--- src/rtl/exec_unit.sv ---
// exec_unit: execute stage of the 8-bit core.
// Takes one ALU operation per accepted start and produces a write-back
// request for the RegisterFile. MUL runs as an 8-step shift-add; every
// other op completes in a single EXEC cycle. Holds the core's Z/C flags.
//
// Ports:
//   clk, rst            rising-edge clock, async active-high reset
//   start, op, rd       request, opcode, destination register
//   src_a, src_b        operands (from RegisterFile read ports)
//   busy                high whenever the FSM is not in IDLE
//   done                one-cycle completion pulse (the WB cycle)
//   wb_en/addr/data     write-back request to the RegisterFile
//   flag_z, flag_c      zero and carry/borrow flags
//
// Handshake: start is sampled only while busy=0 (IDLE). When start=1 at
// an edge, op/rd/src_a/src_b are latched at that same edge and the
// request is accepted; start in any busy state is ignored, not queued.
module exec_unit #(
  parameter int DATA_W = 8,
  parameter int ADDR_W = 3
) (
  input  logic              clk,
  input  logic              rst,
  input  logic              start,
  input  logic [2:0]        op,
  input  logic [ADDR_W-1:0] rd,
  input  logic [DATA_W-1:0] src_a,
  input  logic [DATA_W-1:0] src_b,
  output logic              busy,
  output logic              done,
  output logic              wb_en,
  output logic [ADDR_W-1:0] wb_addr,
  output logic [DATA_W-1:0] wb_data,
  output logic              flag_z,
  output logic              flag_c
);

  localparam int SH_W  = $clog2(DATA_W);
  localparam int CNT_W = $clog2(DATA_W);

  localparam logic [2:0] OP_ADD = 3'b000;
  localparam logic [2:0] OP_SUB = 3'b001;
  localparam logic [2:0] OP_AND = 3'b010;
  localparam logic [2:0] OP_OR  = 3'b011;
  localparam logic [2:0] OP_XOR = 3'b100;
  localparam logic [2:0] OP_SHL = 3'b101;
  localparam logic [2:0] OP_MUL = 3'b110;
  localparam logic [2:0] OP_CMP = 3'b111;

  typedef enum logic [1:0] {IDLE, EXEC, MUL, WB} state_t;

  state_t              state;
  logic [2:0]          op_q;
  logic [ADDR_W-1:0]   rd_q;
  logic [DATA_W-1:0]   a_q;
  logic [DATA_W-1:0]   b_q;

  // Multiplier datapath: 16-bit accumulator and shifted multiplicand.
  logic [2*DATA_W-1:0] acc;
  logic [2*DATA_W-1:0] mcand;
  logic [2*DATA_W-1:0] acc_next;
  logic [DATA_W-1:0]   mplier;
  logic [CNT_W-1:0]    cnt;

  logic [DATA_W:0]     sum;
  logic [DATA_W:0]     diff;
  logic [DATA_W:0]     shl_wide;
  logic [DATA_W-1:0]   alu_res;
  logic                alu_c;

  assign busy = (state != IDLE);

  assign sum  = {1'b0, a_q} + {1'b0, b_q};
  // Bit DATA_W of the extended difference is the borrow (a < b).
  assign diff = {1'b0, a_q} - {1'b0, b_q};
  // One extra bit above the result catches the last bit shifted out;
  // a zero shift leaves it 0.
  assign shl_wide = {1'b0, a_q} << b_q[SH_W-1:0];
  assign acc_next = acc + (mplier[0] ? mcand : '0);

  always_comb begin
    alu_res = '0;
    alu_c   = 1'b0;
    case (op_q)
      OP_ADD: begin alu_res = sum[DATA_W-1:0];  alu_c = sum[DATA_W];  end
      OP_SUB,
      OP_CMP: begin alu_res = diff[DATA_W-1:0]; alu_c = diff[DATA_W]; end
      OP_AND: alu_res = a_q & b_q;
      OP_OR:  alu_res = a_q | b_q;
      OP_XOR: alu_res = a_q ^ b_q;
      OP_SHL: begin
        alu_res = shl_wide[DATA_W-1:0];
        alu_c   = shl_wide[DATA_W];
      end
      // MUL: only meaningful on the final iteration, when acc_next holds
      // the complete product.
      OP_MUL: begin
        alu_res = acc_next[DATA_W-1:0];
        alu_c   = |acc_next[2*DATA_W-1:DATA_W];
      end
      default: begin alu_res = '0; alu_c = 1'b0; end
    endcase
  end

  always_ff @(posedge clk or posedge rst) begin
    if (rst) begin
      state   <= IDLE;
      op_q    <= '0;
      rd_q    <= '0;
      a_q     <= '0;
      b_q     <= '0;
      acc     <= '0;
      mcand   <= '0;
      mplier  <= '0;
      cnt     <= '0;
      done    <= 1'b0;
      wb_en   <= 1'b0;
      wb_addr <= '0;
      wb_data <= '0;
      flag_z  <= 1'b0;
      flag_c  <= 1'b0;
    end else begin
      case (state)
        IDLE: begin
          if (start) begin
            op_q <= op;
            rd_q <= rd;
            a_q  <= src_a;
            b_q  <= src_b;
            if (op == OP_MUL) begin
              acc    <= '0;
              cnt    <= '0;
              mcand  <= {{DATA_W{1'b0}}, src_a};
              mplier <= src_b;
              state  <= MUL;
            end else begin
              state <= EXEC;
            end
          end
        end
        EXEC: begin
          // CMP only sets flags; the write-back data register keeps its value.
          if (op_q != OP_CMP) wb_data <= alu_res;
          wb_addr <= rd_q;
          flag_z  <= (alu_res == '0);
          flag_c  <= alu_c;
          done    <= 1'b1;
          // R0 is hardwired zero, so it is never written.
          wb_en   <= (op_q != OP_CMP) && (rd_q != '0);
          state   <= WB;
        end
        MUL: begin
          acc    <= acc_next;
          mcand  <= mcand << 1;
          mplier <= mplier >> 1;
          cnt    <= cnt + 1'b1;
          if (cnt == CNT_W'(DATA_W - 1)) begin
            wb_data <= alu_res;
            wb_addr <= rd_q;
            flag_z  <= (alu_res == '0);
            flag_c  <= alu_c;
            done    <= 1'b1;
            wb_en   <= (rd_q != '0);
            state   <= WB;
          end
        end
        WB: begin
          done  <= 1'b0;
          wb_en <= 1'b0;
          state <= IDLE;
        end
        default: state <= IDLE;
      endcase
    end
  end

endmodule

--- config.mk ---
export PLATFORM = ihp-sg13g2
export DESIGN_NAME = exec_unit
export DESIGN_NICKNAME = d
export VERILOG_FILES = /design/src/rtl/exec_unit.sv
export SDC_FILE = /design/constraint.sdc
export NUM_CORES = 1
export LEC_CHECK = 0
export BUFFER_PORTS_ARGS = -buffer_cell sg13g2_buf_2
export CAP_MARGIN = 20
export CORE_ASPECT_RATIO = 0.6
export CORE_MARGIN = 25
export CORE_UTILIZATION = 62
export CTS_CLUSTER_SIZE = 4
export DETAILED_ROUTE_END_ITERATION = 8
export PLACE_DENSITY = 0.81
export SYNTH_ARGS = -nofsm -noshare
export SYNTH_HDL_FRONTEND = slang
export SYNTH_SLANG_ARGS = --single-unit
--- constraint.sdc ---
create_clock -name clk -period 4.2 [get_ports clk]
set_clock_uncertainty 0.05 [all_clocks]
set_input_delay 0.63 -clock clk [delete_from_list [all_inputs] [get_ports clk]]
set_output_delay 0.63 -clock clk [all_outputs]
set_load 0.03 [all_outputs]
Word-level counts from Yosys, hierarchy flattened
Index checks and enable logic that the tools add are counted.
{"block": "word_totals", "reg_bits": 82, "latchBits": 0, "ramBits": 0, "romBits": 0, "input_bits": 25, "wordCells": 89, "mem_count": 0}
{"block": "op_classes", "n_addsub": 4, "n_mul": 0, "n_div": 0, "order_cmp": 0, "n_eq_ne": 17, "n_shift": 1, "mux": 32, "bitwise": 3, "reduce_logical": 17}
{"op": "two-way mux 16 bit", "count": 5}
{"op": "one-hot mux 16 bit (2 select lines)", "count": 2}
{"op": "one-hot mux 8 bit (7 select lines)", "count": 1}
{"op": "two-way mux 8 bit", "count": 4}
{"op": "one-hot mux 8 bit (2 select lines)", "count": 2}
{"op": "== test 3 bit (second input constant)", "count": 6}
{"op": "adder 16 bit", "count": 1}
{"op": "one-hot mux 3 bit (2 select lines)", "count": 2}
{"op": "adder 8 x 8 -> 9 bit", "count": 1}
{"op": "two-way mux 3 bit", "count": 3}
{"op": "left shift 8 x 3 -> 9 bit", "count": 1}
{"op": "subtractor 8 x 8 -> 9 bit", "count": 1}
{"op": "bitwise AND 8 bit", "count": 1}
{"op": "logical NOT 8 bit", "count": 1}
{"op": "inequality test 2 bit (second input constant)", "count": 4}
{"op": "bitwise OR 8 bit", "count": 1}
{"op": "one-hot mux 2 bit (4 select lines)", "count": 1}
{"op": "AND reduction 2 bit", "count": 4}
{"op": "OR reduction 8 bit", "count": 1}
{"op": "bitwise XOR 8 bit", "count": 1}
{"op": "== test 3 x 2 -> 1 bit (second input constant)", "count": 2}
{"op": "two-way mux 2 bit", "count": 3}
{"op": "one-hot mux 1 bit (3 select lines)", "count": 2}
{"op": "AND reduction 3 bit", "count": 2}
{"op": "14 further kinds", "count": 22}

Logic depth before layout (Yosys ltp)
Gate-level depths: netlist of the first run.
{"block": "logic_depth", "depth_word": 6, "depth_mapped": 15, "mapped_depth_nobuf": 13}

Worst setup path before layout of the first run
No wires, ideal clock.
{"block": "synth_path", "path_type": "register -> register", "from": "register mcand[1]", "to": "register flag_c", "t_arrival_ns": 1.962, "required_ns": 4.017, "setup_slack_ns": 2.054, "stages_incl_launch_ff": 15, "n_path_buf": 1, "synth_period_minus_slack_ns": 2.146, "path_cell_list": "dfrbpq_1 a22oi_1 o21ai_1 a21oi_2 o21ai_1 a22oi_1 o21ai_1 nor4_2 buf_8 o21ai_1 o21ai_1 a21oi_2 mux2_1 o21ai_1 nand4_1"}
{"block": "synth_between", "elab_chain_len": 6}
{"element": "start: declaration", "line_no": "60", "rtl": "logic [2*DATA_W-1:0] mcand;"}
{"element": "start signal: assignment", "line_no": "133", "rtl": "mcand <= {{DATA_W{1'b0}}, src_a};"}
{"element": "start signal: assignment", "line_no": "154", "rtl": "mcand <= mcand << 1;"}
{"element": "two-way mux 16 bit *", "line_no": "79", "rtl": "assign acc_next = acc + (mplier[0] ? mcand : '0);"}
{"element": "adder 16 bit *", "line_no": "79"}
{"element": "OR reduction 8 bit *", "line_no": "99", "rtl": "alu_c = |acc_next[2*DATA_W-1:DATA_W];"}
{"element": "one-hot mux 1 bit (4 select lines) *", "line_no": "84", "rtl": "case (op_q)"}
{"element": "two-way mux 1 bit", "line_no": "157", "rtl": "if (cnt == CNT_W'(DATA_W - 1)) begin"}
{"element": "one-hot mux 1 bit (2 select lines) *", "line_no": "123", "rtl": "case (state)"}
{"element": "end signal: assignment", "line_no": "146", "rtl": "flag_c <= alu_c;"}
{"element": "end signal: assignment", "line_no": "161", "rtl": "flag_c <= alu_c;"}
{"element": "end: declaration", "line_no": "35", "rtl": "output logic flag_c"}
Mark *: on every way between the ends. The rest lies on a longest branch, timed or not. The select of a mux whose other input is x is not followed.
A chain may end at the register's enable or synchronous reset.

Worst setup path in the final report of the first run
Same ends and word-level chain as after synthesis.

==> results of run 1 <==
-- cell type report --
class	instances	area, sq um	area share (%)
clock inverters	14	76.2	0.634
inverters	45	245	2.04
multi-input cells	594	6080	50.6
repair buffers	108	856	7.12
flip-flops and latches	82	4020	33.4
clock buffers	17	749	6.23
-- path summary, 6_finish.rpt --
path	to	slack (ns)	cells past startpoint
max in group asynchronous	wb_en	2.56	6
worst min register to register	wb_data[3]	0.23	2
worst max-delay path	flag_c	1.59	13
worst max register to register	flag_c	1.59	13
min in group asynchronous	mplier[7]	0.57	2
worst min-delay path	wb_data[3]	0.23	2
-- flip-flops by register name, indices dropped and copies added, names as in the netlist --
signal and flops:
mcand 16, wb_en 1, b_q 8, acc 16, wb_addr 3, op_q 3
cnt 3, flag_z 1, wb_data 8, rd_q 3, flag_c 1, a_q 8
mplier 8, done 1, state 2
-- stage by stage --
stage	util, %	setup WS (ns)	power, W
6_report	71.6	1.59	0.00495
5_1_grt	71.6	1.35	0.00526
4_1_cts	71.6	1.62	0.00490
3_5_place_dp	66.7	1.68	0.00403
3_3_place_gp	66.7	1.80	0.00394
2_1_floorplan	-	1.89	0.00347
-- power groups by stage --
stage	sequential, W	clock (W)	combinational, W
2_1_floorplan	0.00172	0	0.00175
3_3_place_gp	0.00180	0	0.00213
3_5_place_dp	0.00182	0	0.00221
4_1_cts	0.00182	0.000849	0.00223
5_1_grt	0.00186	0.000885	0.00252
6_report	0.00183	0.000842	0.00229
-- worst max-delay path: stages, from the launching register on --
cell	delay, ns
dfrbpq_1	0.22
a22oi_1	0.14
o21ai_1	0.19
a21oi_2	0.11
o21ai_1	0.14
a22oi_1	0.26
o21ai_1	0.14
nor4_2	0.27
o21ai_1	0.16
o21ai_1	0.26
nand3_1	0.16
a21o_1	0.15
o21ai_1	0.10
nand4_1	0.12
-- per-layer routing --
layer	global-route usage [%]	part of all wire, %
Metal3	17.1	50
Metal2	20.6	44
Metal5	0.0830	0.53
Metal4	0.258	4.9
-- kinds of logic (layout without fill, tap and decap cells) --
| group | count (synthesis) | in the layout | synth area share, % |
|---|---|---|---|
| AO/OA/AOI/OAI | 235 | 235 | 21.8 |
| buffers and inverters | 113 | 184 | 7.66 |
| AND/OR/NAND/NOR | 284 | 284 | 22.4 |
| multiplexers | 42 | 42 | 6.98 |
| flip-flops | 82 | 82 | 36.7 |
| XOR/XNOR | 33 | 33 | 4.38 |
-- cell usage after synthesis, types with 2 or more instances --
cell      number
nand3_1       23
nor3_1        23
buf_8          3
and3_1         6
and2_1        24
nand4_1       14
o21ai_1      102
xnor2_1       17
nor2b_1        6
a22oi_1       26
inv_1         45
buf_4          5
dfrbpq_1      82
a21oi_1       60
and4_1         2
nor3_2         2
buf_1         52
or2_1         13
a21o_1        27
nand2_1       91
a221oi_1      16
nand2b_1       9
a21oi_2        4
nor2_1        55
nand3b_1       7
or3_1          7
mux2_1        41
xor2_1        16
buf_2          8
==> key figures, run 1 <==
Timing
  • Fin. Hold Viols: 0
  • Fin crit period: 2.61 ns
  • Slew HR: 80.9%
  • Max Clk Rate: 382 MHz
  • Slew Viols, Final: 0
  • Worst Tran Pin Value: 0.478 ns
  • Max-fanout violation count: 1
  • Crit share post-route: 62.3%
  • Setup TNS: 0 ns
  • Count of final setup violators: 0
  • Hold WS: 0.232 ns
  • RSZ-0062 raised after global routing: no

Place
  • Cells after DPL: 829
  • # port buffers: 40
  • Final HPWL from detailed placement: 18600 um
  • Placed cell area: 0.0112 sq mm
  • Routability Congestion: 0.539

Routing
  • Post-route ant nets: 0
  • Metal2 WL: 10400 um
  • Initial DRT Pass Iterations: 7
  • Drt total wl: 23500 um
  • WL Metal3: 11800 um
  • DRC: 0
  • Via-to-Cell Ratio: 6.93
  • Metal4 WL: 1160 um
  • Iter 0 DRT Violations: 573
  • Via count: 5958
  • Wirelength per Cell: 27.4 um

GRT
  • Global-route wire length before repair: 38000 um
  • Remaining Overflow, GRT: 0
  • GR Util All Layers: 9.44%
  • Largest net degree at the start of global routing: 17
  • Antenna violations before repair: 0
  • Vias in the first global route: 5963

Run
  • Max-capacitance violation count: 0

Power
  • Switching Share: 39.4%
  • Comb pwr share: 46.2%
  • Cell Pwr Density: 412 mW/mm^2
  • Psw: 0.00195 W
  • Sequential power share: 36.8%
  • Pint: 0.00300 W
  • Static Leak: 372 nW
  • Peak supply drop: 0.0119 V
  • Clock Power Share: 17.0%

Floorplan
  • Tap Cells: 0
  • Ports: 41
  • Starting Density: 65.1%
  • Full die area: 0.0339 sq mm
  • Die Y: 153 um
  • Chip width: 221 um
  • Core region area: 0.0168 sq mm
  • Row count: 26

Run status
  • Failing checks: fanout limit
  • Status: finished with violations

Setup path
  • Crit. Startpoint: mcand[1]
  • Worst r2r src: mcand[1]
  • Critical path data arrival time: 2.72 ns
  • Setup crit start kind: flip-flop
  • CP endpoint kind: flip-flop
  • CP required: 4.31 ns
  • Worst-path fanout max: 6
  • WS Path Type: flip-flop to flip-flop

Yosys
  • Top cells by area, synth: dfrbpq_1 (37%), o21ai_1 (8.5%), mux2_1 (6.8%), nand2_1 (6.0%), a21oi_1 (5.0%)
  • Leading area contributor after synthesis: dfrbpq_1
  • Register area share after synthesis: 36.7%
  • YS warnings: 1
  • Mapped Cells: 789
  • Synthesized cell area: 0.0109 sq mm
  • Main synth FF type: dfrbpq_1
  • Syn Nets: 814
  • Area fraction of the dominant cell type after synthesis: 36.7%
  • Mean post-synth cell area: 13.9 sq um
  • Count of state elements after synthesis: 82
  • Netlist cell types: 32

Finish
  • Final instance area: 0.0120 sq mm
  • P&R area growth vs syn: 9.95%
  • Fillers: 787
  • Number of antenna diodes: 0
  • # nets final: 873
  • Layout cell share with drive strength beyond 1: 7.56%
  • Commonest non-fill, non-tap cells in the layout: o21ai_1 (102), nand2_1 (91), dfrbpq_1 (82), buf_1 (68), a21oi_1 (60)
  • Most common cell after layout, fill and taps aside: o21ai_1
  • Post-Layout Cell Count: 860

Worst hold path
  • Hold Path Class: flip-flop to flip-flop
  • Hold Crit Start: wb_data[3]

CTS
  • Root Driver: buf_8
  • Postcts setup bufs: 0
  • Total CTS buffers: 17
  • Worst-skew pair later-pin latency: 0.30 ns
  • CTS tree: built
  • Post-CTS Hold Fix Bufs: 0
  • CTS H-tree depth: 4
  • CTS clock-pin slew for the worst setup and hold paths: 0.03 ns
  • Clk buf depth: 2
  • Post-cts sizing count: 0
  • Sinks on Clock Net: 82
(Power assumes the default switching activity.)
==> inputs of run 2 (changes only) <==
--- a/config.mk
+++ b/config.mk
@@ -9,10 +9,10 @@
 export CAP_MARGIN = 20
 export CORE_ASPECT_RATIO = 0.6
 export CORE_MARGIN = 25
-export CORE_UTILIZATION = 62
+export CORE_UTILIZATION = 56
 export CTS_CLUSTER_SIZE = 4
 export DETAILED_ROUTE_END_ITERATION = 8
-export PLACE_DENSITY = 0.81
+export PLACE_DENSITY = 0.77
 export SYNTH_ARGS = -nofsm -noshare
 export SYNTH_HDL_FRONTEND = slang
 export SYNTH_SLANG_ARGS = --single-unit
==> constraint.sdc (replaced) <==
create_clock -name clk -period 2.2 [get_ports clk]
set_clock_uncertainty 0.05 [all_clocks]
set_input_delay 0.33 -clock clk [delete_from_list [all_inputs] [get_ports clk]]
set_output_delay 0.33 -clock clk [all_outputs]
set_load 0.03 [all_outputs]
==> key figures, run 2 (synthesized netlist as in run 1, its figures left out) <==
Power
  • Static Leak: 482 nW
  • Psw: 0.00388 W
  • Switching Share: 39.3%
  • Sequential power share: 35.0%
  • Clock Power Share: 16.6%
  • Cell Pwr Density: 782 mW/mm^2
  • Overall power: 0.00988 W
  • Peak supply drop: 0.0107 V
  • Comb pwr share: 48.4%
  • Pint: 0.00599 W

GRT
  • GR Util All Layers: 9.31%
  • Remaining Overflow, GRT: 0
  • Global-route wire length before repair: 39800 um
  • Antenna violations before repair: 0
  • Vias in the first global route: 6076
  • Largest net degree at the start of global routing: 17

Run status
  • Status: finished with violations
  • Failing checks: fanout limit, setup timing

Routing
  • WL Metal3: 12600 um
  • DRC: 0
  • Via-to-Cell Ratio: 6.83
  • Drt total wl: 25300 um
  • Wirelength per Cell: 27.4 um
  • Via count: 6296
  • Metal4 WL: 1430 um
  • Initial DRT Pass Iterations: 5
  • Iter 0 DRT Violations: 563
  • Metal2 WL: 11100 um
  • Post-route ant nets: 0

Setup path
  • Bufs and invs on worst path: 3
  • Setup crit start kind: flip-flop
  • Top Family by Delay on Critical Path: compound AO/OA/AOI/OAI gates
  • Cell Chain, Critical Path: nor2_1, o21ai_1, a21oi_2, o21ai_1, a22oi_1, buf_2, a21oi_2, nor4_2, buf_2, buf_2, xnor2_1, mux2_1, mux2_1, a221oi_1, o21ai_1, nand4_1
  • CP max stage cell: nor4_2
  • Worst-path fanout max: 6
  • CP required: 2.31 ns
  • Critical path data arrival time: 2.49 ns
  • Worst stage delay on the critical path: 0.22 ns
  • WS Path Type: flip-flop to flip-flop
  • CP endpoint kind: flip-flop

CTS
  • Total CTS buffers: 17
  • Sinks on Clock Net: 82
  • CTS tree: built
  • CTS clock-pin slew for the worst setup and hold paths: 0.03 ns
  • Root Driver: buf_8
  • Worst-skew pair later-pin latency: 0.30 ns
  • Clk buf depth: 2
  • Post-CTS Hold Fix Bufs: 0
  • CTS H-tree depth: 4

Timing
  • Setup TNS: -0.677 ns
  • Fin. Hold Viols: 0
  • Crit share post-route: 108%
  • RSZ-0062 raised after global routing: yes
  • Slew HR: 77.3%
  • PnR worst setup slack: -0.181 ns
  • Max Clk Rate: 420 MHz
  • Worst Tran Pin Value: 0.569 ns
  • Count of final setup violators: 5
  • Slew Viols, Final: 0
  • Hold WS: 0.167 ns
  • Max-fanout violation count: 1
  • Fin crit period: 2.38 ns

Place
  • # port buffers: 40
  • Worst slack at placement: -0.190 ns
  • Final HPWL from detailed placement: 19500 um
  • Cells after DPL: 869
  • Routability Congestion: 0.508

Floorplan
  • Chip width: 230 um
  • Ports: 41
  • Die Y: 158 um
  • Core region area: 0.0190 sq mm
  • Starting Density: 57.6%
  • Row count: 28
  • Full die area: 0.0365 sq mm
  • Tap Cells: 0

Worst hold path
  • Hold Path Class: input port to flip-flop

Finish
  • # nets final: 935
  • Area of the multi-input gates: 0.00612 sq mm
  • P&R area growth vs syn: 15.4%
  • Top flop regs: acc x16, mcand x16
  • Reg area: 0.00402 sq mm
  • Layout cell share with drive strength beyond 1: 11.4%
  • Post-Layout Cell Count: 922
  • Commonest non-fill, non-tap cells in the layout: o21ai_1 (102), buf_1 (102), nand2_1 (89), dfrbpq_1 (78), buf_2 (63)
  • Fillers: 943
  • Number of antenna diodes: 0

Run
  • Max-capacitance violation count: 0
[run 2: cell types whose count changed in the layout (fill, tap and decap cells not counted), moves of 2 or more]
cell,delta
buf_1,+34
nand2_2,+2
buf_4,+2
buf_2,+23
buf_8,+3
a21oi_1,-4
a21oi_2,+4
dfrbpq_2,+4
nand2_1,-2
dfrbpq_1,-4
[run 2: tightest hold or removal path, stage by stage]
cell     delay [ns]
buf_2          0.06
nand2_1        0.04
o21ai_1        0.05
[run 2: power groups by stage]
stage | logic [W] | clock network, W | registers, W
after global placement | 0.00433 | 0 | 0.00341
after floorplan | 0.00334 | 0 | 0.00329
final | 0.00478 | 0.00164 | 0.00346
after global routing | 0.00523 | 0.00172 | 0.00352
after detailed placement | 0.00450 | 0 | 0.00345
after CTS | 0.00460 | 0.00166 | 0.00344
[run 2: through the flow]
| step | utilization [%] | cell area (sq um) |
|---|---|---|
| 2_1_floorplan | - | 10900 |
| 3_3_place_gp | 60.9 | 11600 |
| 3_5_place_dp | 60.9 | 11600 |
| 4_1_cts | 65.9 | 12500 |
| 5_1_grt | 66.4 | 12600 |
| 6_report | 66.4 | 12600 |
[run 2: per-layer routing]
layer / track usage [%] / vias to the layer above / part of all wire [%]
Metal1: - / 3061 / -
Metal2: 21.3 / 2901 / 44
Metal3: 16.3 / 315 / 50
Metal4: 0.273 / 19 / 5.7
Metal5: 0 / - / 0.68
[run 2: area by class of cell]
class	instances	area share, %
clock inverter	14	0.604
timing repair buffer	170	11.2
multi-input combinational	594	48.5
inverter	45	1.94
sequential	82	31.9
clock buffer	17	5.94
[run 2: repair_timing]
item	CTS	global route
resized for setup	6	12
setup endpoints to repair	6	9
setup buffers	13	9
pin swaps	21	16
[run 2: worst paths after layout]
check / from / endpoint / slack, ns / cells past startpoint
max: acc[1] / flag_c / -0.18 / 16
min: src_b[7] / mplier[7] / 0.17 / 3
max reg2reg: acc[1] / flag_c / -0.18 / 16
min reg2reg: mplier[7] / mplier[7] / 0.23 / 2
max in group asynchronous: rst / acc[15] / 1.25 / 4
min in group asynchronous: rst / mcand[4] / 0.35 / 2
==> inputs of run 3 (changes only) <==
--- a/config.mk
+++ b/config.mk
@@ -9,10 +9,10 @@
 export CAP_MARGIN = 20
 export CORE_ASPECT_RATIO = 0.6
 export CORE_MARGIN = 25
-export CORE_UTILIZATION = 56
+export CORE_UTILIZATION = 45
 export CTS_CLUSTER_SIZE = 4
 export DETAILED_ROUTE_END_ITERATION = 8
-export PLACE_DENSITY = 0.77
+export PLACE_DENSITY = 0.63
 export SYNTH_ARGS = -nofsm -noshare
 export SYNTH_HDL_FRONTEND = slang
 export SYNTH_SLANG_ARGS = --single-unit
==> key figures, run 3 (synthesized netlist as in run 1, its figures left out) <==
Run status
  • Status: finished with violations
  • Failing checks: fanout limit, setup timing

Worst hold path
  • Hold Crit Start: src_b[7]
  • Hold Path Class: input port to flip-flop
  • Cells on Worst Hold Path: 3
  • Hold EP: mplier[7]

Finish
  • Number of antenna diodes: 0
  • Fillers: 1342
  • # nets final: 958
  • Most common cell after layout, fill and taps aside: buf_1
  • Layout cell share with drive strength beyond 1: 10.3%
  • Finished Core Util: 54.4%
  • Top flop regs: acc x16, mcand x16
  • P&R area growth vs syn: 16.8%
  • Commonest non-fill, non-tap cells in the layout: buf_1 (140), o21ai_1 (102), nand2_1 (90), dfrbpq_1 (78), inv_1 (59)
  • Post-Layout Cell Count: 945
  • Reg area: 0.00402 sq mm
  • Area of the multi-input gates: 0.00616 sq mm

Timing
  • Crit share post-route: 110%
  • RSZ-0062 raised after global routing: yes
  • Count of final setup violators: 5
  • Max Clk Rate: 414 MHz
  • PnR worst setup slack: -0.218 ns
  • Slew HR: 80.1%
  • Fin crit period: 2.42 ns
  • Max-fanout violation count: 1
  • Slew Viols, Final: 0
  • Fin. Hold Viols: 0
  • Worst Tran Pin Value: 0.499 ns

GRT
  • GR Util All Layers: 7.84%
  • Remaining Overflow, GRT: 0
  • Antenna violations before repair: 0
  • Global-route wire length before repair: 39600 um
  • Largest net degree at the start of global routing: 17
  • Vias in the first global route: 6115

Floorplan
  • Core region area: 0.0235 sq mm
  • Tap Cells: 0
  • Row count: 31
  • Starting Density: 46.5%
  • Chip width: 251 um
  • Ports: 41
  • Full die area: 0.0429 sq mm
  • Die Y: 171 um

Setup path
  • WS Path Type: flip-flop to flip-flop
  • CP max stage cell: nor4_2
  • Reg2reg path depth: 17
  • Worst-path fanout max: 4
  • Worst r2r src: mcand[1]
  • Crit. Startpoint: mcand[1]
  • Most used cell, CP: buf_1
  • Critical path data arrival time: 2.54 ns
  • Cell Chain, Critical Path: a22oi_1, o21ai_1, buf_2, buf_1, a21o_1, a21oi_1, or3_1, a21oi_2, nor4_2, buf_1, a21oi_1, nor3_2, nand3_1, buf_1, a21oi_2, nand4_1, nand4_1
  • CP required: 2.32 ns
  • Worst stage delay on the critical path: 0.20 ns
  • Setup crit start kind: flip-flop
  • Worst r2r dst: flag_c
  • FF-to-FF setup slack: -0.22 ns
  • CP endpoint kind: flip-flop

CTS
  • CTS clock-pin slew for the worst setup and hold paths: 0.03 ns
  • Sinks on Clock Net: 82
  • CTS tree: built
  • CTS H-tree depth: 4
  • Root Driver: buf_8
  • Clk buf depth: 2
  • Total CTS buffers: 17
  • Worst-skew pair later-pin latency: 0.29 ns

Power
  • Overall power: 0.00985 W
  • Sequential power share: 35.0%
  • Switching Share: 39.1%
  • Psw: 0.00386 W
  • Cell Pwr Density: 771 mW/mm^2
  • Static Leak: 742 nW
  • Comb pwr share: 48.4%
  • Peak supply drop: 0.00949 V
  • Clock Power Share: 16.5%
  • Pint: 0.00599 W

Routing
  • Iter 0 DRT Violations: 446
  • DRC: 0
  • Post-route ant nets: 0
  • Initial DRT Pass Iterations: 5
  • Wirelength per Cell: 26.8 um
  • Via-to-Cell Ratio: 6.51
  • Drt total wl: 25300 um
  • Via count: 6156

Run
  • Max-capacitance violation count: 0

Place
  • # port buffers: 40
  • Worst slack at placement: -0.139 ns
  • Cells after DPL: 879
  • Final HPWL from detailed placement: 19900 um
  • Routability Congestion: 0.497
-- run 3: cell types whose count changed in the layout (fill, tap and decap cells not counted), sizes merged --
cell / previous run / this run
buf: 187 / 210
-- run 3: worst max path at each step --
stage / end / slack [ns] / depth (start not counted)
2_1_floorplan: flag_c / 0.05 / 14
5_1_grt: flag_c / -0.42 / 18
3_3_place_gp: flag_c / -0.05 / 15
4_1_cts: flag_c / -0.12 / 15
6_report: flag_c / -0.22 / 17
3_5_place_dp: flag_c / -0.14 / 15
-- run 3: final cells by class --
| class | instances | area share, % |
|---|---|---|
| Clock buffer | 17 | 5.86 |
| Clock inverter | 14 | 0.596 |
| Inverter | 45 | 1.92 |
| Multi-Input combinational cell | 594 | 48.2 |
| Sequential cell | 82 | 31.5 |
| Timing Repair Buffer | 193 | 11.9 |
-- run 3: timing repair --
item,CTS,global route
pin swaps,16,29
hold buffers,0,0
resized for setup,6,16
setup buffers,21,19
endpoints found under the setup margin,5,9
-- run 3: power by group through the flow --
| stage | Clock [W] | Sequential (W) | Combinational (W) |
|---|---|---|---|
| 2_1_floorplan | 0 | 0.00329 | 0.00334 |
| 3_3_place_gp | 0 | 0.00342 | 0.00437 |
| 3_5_place_dp | 0 | 0.00344 | 0.00447 |
| 4_1_cts | 0.00165 | 0.00343 | 0.00456 |
| 5_1_grt | 0.00171 | 0.00353 | 0.00529 |
| 6_report | 0.00163 | 0.00345 | 0.00477 |
-- run 3: worst max-delay path: cells and delay by family, from the launching register on --
kind / cells / cell delay [ns]
simple gates: 6 / 0.92
compound gates: 7 / 0.69
buf+inv: 4 / 0.44
flops: 1 / 0.19
-- run 3: stage by stage --
step / cell area (sq um) / TNS [ns] / hold slack, ns
2_1_floorplan: 10900 / 0 / 0.211
3_3_place_gp: 11600 / -0.0471 / 0.221
3_5_place_dp: 11600 / -0.362 / 0.227
4_1_cts: 12600 / -0.426 / 0.153
5_1_grt: 12800 / -1.86 / 0.161
6_report: 12800 / -0.838 / 0.173
-- run 3: metal layers --
metal	wire, um	part of all wire [%]	GRT usage, %
Metal2	11100	44	16.7
Metal3	13400	53	14.8
Metal4	811	3.2	0.0102
Metal5	0	0	0
